### src/rtl/output_port_queue.sv
// rtl/output_port_queue.sv - per-direction router output FIFO with wormhole lock
module output_port_queue #(
    parameter int WIDTH = 64,
    parameter int DEPTH = 4
) (
    input  logic                       clk,
    input  logic                       rst,
    input  logic                       in_valid,
    input  logic [WIDTH-1:0]           in_flit,
    input  logic                       in_last,
    output logic                       in_ready,
    output logic                       lock,
    output logic                       out_valid,
    output logic [WIDTH-1:0]           out_flit,
    output logic                       out_last,
    input  logic                       out_ready,
    output logic [$clog2(DEPTH+1)-1:0] count
);
    localparam int PW = $clog2(DEPTH);
    localparam int CW = $clog2(DEPTH + 1);
    localparam logic [CW-1:0] FULL = CW'(DEPTH);

    typedef enum logic {IDLE, BUSY} state_t;

    logic [WIDTH:0]  mem_q [DEPTH];
    logic [PW-1:0]   wr_ptr_q, wr_ptr_d;
    logic [PW-1:0]   rd_ptr_q, rd_ptr_d;
    logic [CW-1:0]   count_q, count_d;
    state_t          state_q, state_d;
    logic            push, pop;

    // No full-bypass: a pop in the same cycle does not reopen in_ready.
    assign in_ready  = (count_q != FULL) && !rst;
    assign out_valid = (count_q != '0);
    assign push      = in_valid && in_ready;
    assign pop       = out_valid && out_ready;
    assign out_flit  = mem_q[rd_ptr_q][WIDTH-1:0];
    assign out_last  = mem_q[rd_ptr_q][WIDTH];
    assign count     = count_q;
    assign lock      = (state_q == BUSY);

    always_comb begin
        wr_ptr_d = wr_ptr_q;
        rd_ptr_d = rd_ptr_q;
        count_d  = count_q;
        if (push) wr_ptr_d = wr_ptr_q + PW'(1);
        if (pop)  rd_ptr_d = rd_ptr_q + PW'(1);
        case ({push, pop})
            2'b10:   count_d = count_q + CW'(1);
            2'b01:   count_d = count_q - CW'(1);
            default: count_d = count_q;
        endcase
    end

    always_comb begin
        state_d = state_q;
        case (state_q)
            IDLE:    if (push && !in_last) state_d = BUSY;
            BUSY:    if (push && in_last)  state_d = IDLE;
            default: state_d = IDLE;
        endcase
    end

    // Storage is not reset; flits are only visible through count/pointers.
    always_ff @(posedge clk) begin
        if (push) mem_q[wr_ptr_q] <= {in_last, in_flit};
    end

    always_ff @(posedge clk) begin
        if (rst) begin
            wr_ptr_q <= '0;
            rd_ptr_q <= '0;
            count_q  <= '0;
            state_q  <= IDLE;
        end else begin
            wr_ptr_q <= wr_ptr_d;
            rd_ptr_q <= rd_ptr_d;
            count_q  <= count_d;
            state_q  <= state_d;
        end
    end
endmodule

### config.mk
export PLATFORM = asap7
export DESIGN_NAME = output_port_queue
export DESIGN_NICKNAME = d
export VERILOG_FILES = /design/src/rtl/output_port_queue.sv
export SDC_FILE = /design/constraint.sdc
export NUM_CORES = 1
export LEC_CHECK = 0
export ABC_CLOCK_PERIOD_IN_PS = 1115
export BUFFER_PORTS_ARGS = -buffer_cell BUFx2_ASAP7_75t_R
export CAP_MARGIN = 5
export CORE_MARGIN = 1.2
export CORE_UTILIZATION = 55
export CORNER = WC
export DETAILED_ROUTE_END_ITERATION = 6
export MAX_ROUTING_LAYER = M5
export PLACE_DENSITY_LB_ADDON = 0.25
export SKIP_CTS_REPAIR_TIMING = 1
export SLEW_MARGIN = 20
export SYNTH_ARGS = -nofsm -noshare
export SYNTH_HDL_FRONTEND = slang
export SYNTH_SLANG_ARGS = --single-unit
### constraint.sdc
# times in ps, capacitances in fF
create_clock -name clk -period 1115 [get_ports clk]
set_clock_uncertainty 15 [all_clocks]
set_input_delay 111.5 -clock clk [delete_from_list [all_inputs] [get_ports clk]]
set_output_delay 111.5 -clock clk [all_outputs]
set_load 0.5 [all_outputs]
-- Word-level counts from Yosys, hierarchy flattened
Memories as Yosys holds them, arrays and structs flattened. A register that Yosys moved wholly into a read port is not among the register bits.
Index checks and enable logic that the tools add are counted.
- register bits: 8
- bits in latches: 0
- bits in writable memories: 260
- bits in read-only memories: 0
- bits of input ports: 69
- output and inout port bits: 71
- logic and storage cells: 30
- memories: 1
- memories (memory ; depth ; bits a word ; read ports ; clocked after memory_dff ; wr ports ; line ; source):
    mem_q ; 4 ; 65 ; 1 ; 1 ; 1 ; 25 ; logic [WIDTH:0] mem_q [DEPTH];
- $add $sub $neg: 4
- multiply operators: 0
- divide/modulo/power cells: 0
- order comparisons: 0
- eq/ne operators: 3
- shifts and indexed selects: 0
- mux-type cells: 8
- bitwise gates (word level): 1
- reduce and logical (&&, ||, !) cells: 9
- operators with widths (operator ; number):
    $pmux W3 S2 ; 1
    $logic_and A1 B1 Y1 ; 5
    $add A2 B1 Y2 const B ; 2
    $mux W1 ; 4
    $mux W2 ; 2
    $add A3 B1 Y3 const B ; 1
    $ne A3 B3 Y1 const B ; 1
    $reduce_bool A3 Y1 ; 1
    $sub A3 B1 Y3 const B ; 1
    $eq A2 B1 Y1 const B ; 1
    $eq A2 B2 Y1 const B ; 1
    $logic_not A1 Y1 ; 2
    $pmux W1 S2 ; 1
    $reduce_bool A2 Y1 ; 1
    $not A1 Y1 ; 1

-- Longest topological paths before layout
Gate-level depths: netlist (run 1).
- depth after elaboration: 6
- depth in mapped cells: 8

-- Worst setup path after synthesis (run 1)
No wires, ideal clock.
- path kind: reg2out
- start: reg with a tool-made name
- end: out out_flit[33]
- data arrival time: 308.3 ps
- data required time: 988.5 ps
- slack: 680.2 ps
- cell stages (with the launch flop): 7
- cells stage by stage: DFFHQNx1 > BUFx2 > BUFx2 > BUFx3 > NAND2x1 > OA211x2 > AO21x1
- RTL lines (what ; line ; source):
    end, declared ; 14 ; output logic [WIDTH-1:0] out_flit,

==> flow_summary.yaml, run 1 <==
pwr:
  peakVddDrop_mv: 0.8809
  share_comb_of_total_power: 0.248
  p_seq_frac: 0.501
  p_leak_nw: 2512
  internal-power_mw: 0.5377
  swShare: 0.2622
  p_switching_mw: 0.1920
  power_density_nw_per_um2: 3573
  power.total_mw: 0.7323
  clock_power_share: 0.251
clock_network:
  cts_tree: "done"
  clk_latency_ps: 133
  cts_buffer_depth: 3
  ctsRootBufferMaster: "BUFx4"
  numCtsBuffers: 35
  clk_pin_slew_ps: 22
  cts-htree-levels: 2
  cts_sinks: 270
timing:
  layout_min_cycle_time_ps: 848.0
  max_slew_margin: 0.2525
  hold_violations: 0
  tightest_slew_ps: 239.2
  fmax_ghz: 1.179
  setup_slack_ps: 267.0
  fin_crit_sh: 0.7605
  drv_slew: 0
  setup_viol: 0
  finalSetupTns_ps: 0
  rsz0062_at_grt: "no"
placement:
  place_congestion: 0.5664
  placedInstanceArea_um2: 190.4
  port_buffers: 139
  hpwl_um: 2161
  post-place-ws_ps: 356.9
  dp_cells: 1591
detailed_routing:
  wl_um: 3749
  first_iter_violations: 215
  avgRoutedWirePerCell_um: 2.186
  drc: 0
  ant_nets: 0
  vias_per_cell: 7.445
  drtPass1Iterations: 4
  vias: 12770
worst_setup_path:
  cp.arrival_ps: 722
  path_class: "reg2out"
  required_ps: 989
  startpoint_type: "register"
  critPathMaxFanout: 35
  critPathCaptureType: "output pin"
floorplan:
  die_area_um2: 441.8
  core-area_um2: 341.1
  die_x_um: 21.02
  row_count: 68
  pin_count: 140
  start_util: 0.5591
  die_h_um: 21.02
finish:
  multiInputGateArea_um2: 88.81
  antennaDiodeCount: 0
  fin_area_um2: 204.9
  fill_cells: 1788
  nets: 1624
  layout-drive-gt1-share: 0.3648
  register_area_um2: 78.79
  finalNonFillerCells: 1715
  area_growth_pct: 7.478
grt:
  grt_pass1_wl_um: 5843
  grt_overflow: 0
  grt_use_total: 0.1313
  grt_max_degree: 96
  grt_pass1_vias: 11440
synth:
  ys_types: 24
  synth_cells: 1430
  yosysSeqAreaShare: 0.4129
  synthesis.nets: 1499
  synth_top_area_frac: 0.4129
  synth_area_leaders: "DFFHQNx1 (41%), AOI21x1 (12%), AO21x2 (11%)"
  synth_top_area_cell: "DFFHQNx1"
  synth-async-reset-ratio: 0
  yosysWarnings: 1
  synthFlopType: "DFFHQNx1"
  ys_ff_latch: 270
  synth_area_per_cell_um2: 0.1333
  netlist_area_um2: 190.7
run_status:
  status: "finished, final reports clean"
run:
  drv_cap: 0
hold_path:
  hold_class: "in2reg"
-- worst max-delay path: stages (launching register included) --
cell	delay (ps)
DFFHQNx3	172
INVx2	117
BUFx2	119
OA211x2	97
AO21x1	40
BUFx2	33
-- layout by cell type, fill, tap and decap left out, types with 5 or more instances in the layout --
master,n
BUFx4,5
BUFx16f,6
DFFHQNx1,268
AO21x1,189
AND3x1,70
BUFx6f,7
NAND2x1,67
NOR2x1,66
AOI21x1,197
AO21x2,203
INVx1,140
BUFx2,216
AND2x2,6
OA211x2,67
BUFx4f,7
BUFx8,32
-- cell families (layout without fill, tap and decap cells) --
group / after synthesis / in the layout / synth area share
AND/OR/NAND/NOR: 220 / 220 / 0.1028
flip-flops: 270 / 270 / 0.4129
AO/OA/AOI/OAI: 662 / 662 / 0.3604
XOR/XNOR: 3 / 3 / 0.002523
buffers and inverters: 275 / 424 / 0.1213
-- metrics by stage --
stage               hold slack, ps  utilization
finish                       9.729       0.6009
global route                 1.168       0.6009
CTS                         -3.584       0.5826
detailed placement           81.86       0.5582
global placement             81.63       0.5557
floorplan                    79.63            -
-- final timing paths --
path	end	cells past startpoint	start	slack (ps)
min	mem_q[2][15]	2	in_flit[15]	10
max	out_flit[2]	5	register	267
min reg2reg	mem_q[3][64]	2	mem_q[3][64]	83
max reg2reg	mem_q[3][46]	8	count[0]	408
-- synthesized netlist by cell type, types with 15 or more instances --
library cell,number
AND3x1,70
BUFx6f,15
AO21x1,189
BUFx2,78
AO21x2,203
INVx1,141
NOR2x1,66
NAND2x1,67
AOI21x1,197
DFFHQNx1,270
BUFx12f,30
OA211x2,67
-- flip-flops by register name, indices dropped and copies added (netlist names), named ones only --
name      flops
mem_q       260
count         3
rd_ptr_q      2
wr_ptr_q      2
lock          1
-- final cells by class --
cell class | instances | share of cell area
timing repair buffer | 222 | 0.09199
tap | 136 | 0.01935
multi-input combinational | 885 | 0.4333
clock inverter | 1 | 0.0005692
sequential | 270 | 0.3845
inverter | 141 | 0.03017
clock buffer | 60 | 0.04013
-- power by group through the flow --
stage	registers [mW]	clock network [mW]	logic, mW
global placement	0.374	0	0.175
floorplan	0.371	0	0.154
detailed placement	0.375	0	0.178
global route	0.371	0.193	0.193
finish	0.367	0.184	0.181
CTS	0.367	0.185	0.179
-- metal layers --
layer | GRT usage | vias up | wire, um
M7 | - | - | 0
M6 | - | 0 | 0
M5 | 0.02184 | 0 | 110
M4 | 0.02666 | 125 | 337
M3 | 0.1954 | 630 | 1767
M2 | 0.2485 | 6920 | 1532
M1 | - | 5093 | -
Power figures use the tool's default switching activity.
==> run 2: changes to the inputs <==
--- a/config.mk
+++ b/config.mk
@@ -5,11 +5,11 @@
 export SDC_FILE = /design/constraint.sdc
 export NUM_CORES = 1
 export LEC_CHECK = 0
-export ABC_CLOCK_PERIOD_IN_PS = 1115
+export ABC_CLOCK_PERIOD_IN_PS = 750
 export BUFFER_PORTS_ARGS = -buffer_cell BUFx2_ASAP7_75t_R
 export CAP_MARGIN = 5
 export CORE_MARGIN = 1.2
-export CORE_UTILIZATION = 55
+export CORE_UTILIZATION = 54
 export CORNER = WC
 export DETAILED_ROUTE_END_ITERATION = 6
 export MAX_ROUTING_LAYER = M5
==> constraint.sdc (replaced) <==
# times in ps, capacitances in fF
create_clock -name clk -period 750 [get_ports clk]
set_clock_uncertainty 15 [all_clocks]
set_input_delay 75 -clock clk [delete_from_list [all_inputs] [get_ports clk]]
set_output_delay 75 -clock clk [all_outputs]
set_load 0.5 [all_outputs]
==> run 2 against run 1 <==
Total power grew 49%. Sequential share of layout area shrank 1.2 points. Global-route usage shrank 0.48 points. Sequential power grew 49%. Highest routed layer unchanged.
==> flow_summary.yaml, run 2 (synthesized netlist as in run 1, its figures left out) <==
timing:
  drv_slew: 0
  setup_slack_ps: 59.14
  fin_worst_hold_slack_ps: 7.417
  layout_min_cycle_time_ps: 690.9
  rsz0062_at_grt: "no"
  fin_crit_sh: 0.9211
  fmax_ghz: 1.447
  finalSetupTns_ps: 0
  setup_viol: 0
  tightest_slew_ps: 250.2
  hold_violations: 0
  max_slew_margin: 0.2180
detailed_routing:
  vias_per_cell: 7.312
  wl_m4_um: 375
  wl_um: 3893
  first_iter_violations: 299
  routedLengthm2_um: 1562
  drtPass1Iterations: 4
  avgRoutedWirePerCell_um: 2.138
  vias: 13320
  ant_nets: 0
  drc: 0
  wl_m3_um: 1862
floorplan:
  die_area_um2: 449.1
  core-area_um2: 349.1
  pin_count: 140
  die_h_um: 21.19
  die_x_um: 21.19
  row_count: 69
  start_util: 0.5462
finish:
  final_util: 0.6060
  top_register: "mem_q"
  nets: 1729
  area_growth_pct: 10.95
  final_cell_mix: "BUFx2 (319), DFFHQNx1 (268), AO21x2 (203)"
  largest_reg_flops: 260
  final_common_cell: "BUFx2"
  fill_cells: 1851
  layout-drive-gt1-share: 0.4040
  antennaDiodeCount: 0
grt:
  grt_pass1_vias: 11400
  grt_max_degree: 71
  grt_use_total: 0.1265
  grt_pass1_wl_um: 5830
  grt_overflow: 0
pwr:
  clock_power_share: 0.248
  power.total_mw: 1.092
  p_seq_frac: 0.499
  power_density_nw_per_um2: 5164
  swShare: 0.2625
  p_leak_nw: 2587
  peakVddDrop_mv: 1.625
  share_comb_of_total_power: 0.253
  p_switching_mw: 0.2868
  internal-power_mw: 0.8032
placement:
  port_buffers: 139
  post-place-ws_ps: 181.0
  place_congestion: 0.5681
  hpwl_um: 2161
worst_setup_path:
  path_class: "reg2out"
  critPathMaxFanout: 70
  cp.arrival_ps: 601
  startpoint_type: "register"
  required_ps: 660
  critPathCaptureType: "output pin"
clock_network:
  cts-htree-levels: 2
  cts_buffer_depth: 3
  ctsRootBufferMaster: "BUFx4"
  clk_pin_slew_ps: 23
  clk_latency_ps: 133
  cts_sinks: 270
  numCtsBuffers: 35
  cts_tree: "done"
hold_path:
  hold_class: "in2reg"
run_status:
  status: "finished, final reports clean"
run:
  drv_cap: 0
==> run 2: changes by cell type in the layout (fill, tap and decap cells not counted), moves of 2 or more <==
cell / before / now
BUFx3: 1 / 4
BUFx10: 2 / 0
BUFx2: 216 / 319
BUFx16f: 6 / 1
BUFx6f: 7 / 5
BUFx12f: 1 / 4
BUFx4f: 7 / 11
==> run 2: path summary, 6_finish.rpt <==
| check | startpoint | to | slack (ps) | cells after the start |
|---|---|---|---|---|
| setup reg to reg | count[1] | mem_q[3][28] | 190 | 5 |
| hold reg to reg | mem_q[3][6] | mem_q[3][6] | 83 | 2 |
| hold / removal | in_flit[54] | mem_q[3][54] | 7 | 4 |
| setup / recovery | register | out_flit[34] | 59 | 4 |
==> run 2: metrics by stage <==
step | cell area [um2] | instances
floorplan | 190.7 | 1430
global placement | 190.3 | 1596
detailed placement | 190.3 | 1596
CTS | 198.5 | 1656
global route | 211.6 | 1821
finish | 211.6 | 1821
==> run 2: layer usage <==
metal | share of wire | vias to the layer above | track usage
M3 | 0.48 | 680 | 0.1897
M5 | 0.024 | 0 | 0.01931
M4 | 0.096 | 114 | 0.02396
M6 | 0 | 0 | -
M2 | 0.40 | 7219 | 0.2404
M1 | - | 5302 | -
M7 | 0 | - | -
==> run 2: area by class of cell <==
type,count,area (um2),area share
clock buffer,59,8.194,0.03873
clock inverter,1,0.07290,0.0003446
inverter,141,6.182,0.02922
multi-input combinational,885,88.81,0.4198
sequential,270,78.79,0.3724
tap,138,4.024,0.01902
timing repair buffer,327,25.49,0.1205
==> run 2: critical path: stages (launching register included) <==
cell and delay (ps):
DFFHQNx3 177, BUFx6f 82, OA211x2 89, AO21x1 38
BUFx2 32
==> run 2: power groups by stage <==
stage	registers (mW)	clock network (mW)	logic (mW)
after floorplan	0.551	0	0.228
after global placement	0.555	0	0.262
after detailed placement	0.557	0	0.264
after CTS	0.545	0.273	0.265
after global routing	0.551	0.285	0.293
final	0.545	0.271	0.277
==> run 3: changes to the inputs <==
--- a/config.mk
+++ b/config.mk
@@ -8,6 +8,7 @@
 export ABC_CLOCK_PERIOD_IN_PS = 750
 export BUFFER_PORTS_ARGS = -buffer_cell BUFx2_ASAP7_75t_R
 export CAP_MARGIN = 5
+export CORE_ASPECT_RATIO = 1.4
 export CORE_MARGIN = 1.2
 export CORE_UTILIZATION = 54
 export CORNER = WC
==> run 3 against run 2 <==
Hold slack worse by 2.0 ps. Highest routed layer unchanged. Non-clock buffer count is 89 lower. Via count is 3.3% lower. Setup slack better by 19 ps. Maximum frequency is 2.8% higher.
==> flow_summary.yaml, run 3 (synthesized netlist as in run 1, its figures left out) <==
hold_path:
  hold_depth: 3
  hp-start: "in_flit[9]"
  hold_class: "in2reg"
  whs_endpoint: "mem_q[2][9]"
floorplan:
  die_area_um2: 450.3
  start_util: 0.5510
  core-area_um2: 346.0
  row_count: 81
  pin_count: 140
  die_x_um: 18.28
  die_h_um: 24.63
detailed_routing:
  avgRoutedWirePerCell_um: 2.211
  ant_nets: 0
  drc: 0
  drtPass1Iterations: 4
  first_iter_violations: 268
  vias: 12880
  vias_per_cell: 7.468
  wl_um: 3812
clock_network:
  cts_tree: "done"
  numCtsBuffers: 16
  clk_pin_slew_ps: 25
  cts-htree-levels: 1
  ctsRootBufferMaster: "BUFx8"
  cts_buffer_depth: 3
  clk_latency_ps: 122
  cts_sinks: 270
worst_setup_path:
  crit_chain: "BUFx5 > NAND2x1 > OA211x2 > AO21x1 > BUFx2"
  cp.arrival_ps: 582
  startpoint_type: "register"
  rrSetupSlack_ps: 172
  required_ps: 660
  critPathCaptureType: "output pin"
  worst_path_largest_cell_delay_ps: 192
  critPathMaxFanout: 40
  r2r_end: "mem_q[3][29]"
  cpMaxStageDelayCell: "DFFHQNx3"
  path_class: "reg2out"
  r2r_start: "count[1]"
  rr_worst_depth: 6
  cp_num_cells: 5
  path_delay_family: "flip-flops"
  path_buf_inv: 2
timing:
  finalSetupTns_ps: 0
  setup_slack_ps: 77.99
  fmax_ghz: 1.488
  setup_viol: 0
  max_slew_margin: 0.2899
  fin_crit_sh: 0.8960
  drv_slew: 0
  rsz0062_at_grt: "no"
  layout_min_cycle_time_ps: 672.0
  hold_violations: 0
  tightest_slew_ps: 227.2
  fin_worst_hold_slack_ps: 5.426
finish:
  finalNonFillerCells: 1724
  final_common_cell: "DFFHQNx1"
  largest_reg_flops: 260
  fill_cells: 1802
  top_register: "mem_q"
  final_cell_mix: "DFFHQNx1 (268), BUFx2 (219), AO21x2 (203)"
  antennaDiodeCount: 0
  nets: 1621
  area_growth_pct: 6.950
  layout-drive-gt1-share: 0.3579
placement:
  place_congestion: 0.5531
  hpwl_um: 2148
  post-place-ws_ps: 165.4
  dp_cells: 1623
  port_buffers: 139
pwr:
  power_density_nw_per_um2: 5277
  p_leak_nw: 2477
  peakVddDrop_mv: 3.103
grt:
  grt_pass1_wl_um: 5924
  grt_use_total: 0.1285
  grt_pass1_vias: 11410
  grt_max_degree: 66
  grt_overflow: 0
run:
  drv_cap: 0
run_status:
  status: "finished, final reports clean"
==> run 3: cell count changes in the layout (fill, tap and decap cells not counted), moves of 3 or more <==
| cell | previous run | this run |
|---|---|---|
| BUFx2 | 319 | 219 |
| BUFx8 | 32 | 3 |
| BUFx16f | 1 | 14 |
| BUFx4f | 11 | 3 |
| BUFx4 | 5 | 0 |
| BUFx10 | 0 | 4 |
| BUFx12f | 4 | 1 |
| BUFx6f | 5 | 8 |
==> run 3: metrics by stage <==
step                      power, mW  area (um2)    util
after floorplan              0.7784       190.7       -
after global placement       0.8174       191.4  0.5531
after detailed placement     0.8219       191.4  0.5531
after CTS                     1.076       198.3  0.5730
after global routing          1.110       203.9  0.5893
final                         1.076       203.9  0.5893
==> run 3: per-layer routing <==
layer | track usage | up-vias | wire [um]
M1 | - | 5073 | -
M2 | 0.2218 | 7085 | 1435
M3 | 0.2135 | 626 | 1971
M4 | 0.02156 | 91 | 314
M5 | 0.01994 | 0 | 90
M6 | - | 0 | 0
M7 | - | - | 0
==> run 3: worst max path at each step <==
| stage | start | slack [ps] | end |
|---|---|---|---|
| after floorplan | register | 352 | out_flit[33] |
| after detailed placement | rst | 165 | mem_q[3][15] |
| after CTS | register | 76 | out_flit[11] |
| after global routing | register | 56 | out_flit[9] |
| final | register | 78 | out_flit[33] |
| after global placement | rst | 173 | mem_q[3][16] |
==> run 3: area by class of cell <==
type	instances	area, um2	share of cell area
Clock buffer	26	6.692	0.03282
Sequential cell	270	78.79	0.3864
Clock inverter	2	0.1750	0.0008579
Inverter	141	6.197	0.03039
Multi-Input combinational cell	885	88.81	0.4355
Tap cell	162	4.724	0.02316
Timing Repair Buffer	238	18.55	0.09094
==> run 3: where the power goes <==
group	internal [mW]	switching, mW
combinational	0.165	0.103
sequential	0.479	0.0647
clock	0.146	0.116
==> run 3: worst min-delay path: cells and delay by family <==
kind / cells / cell delay, ps
AO/OA/AOI/OAI: 1 / 32
buffers and inverters: 2 / 54
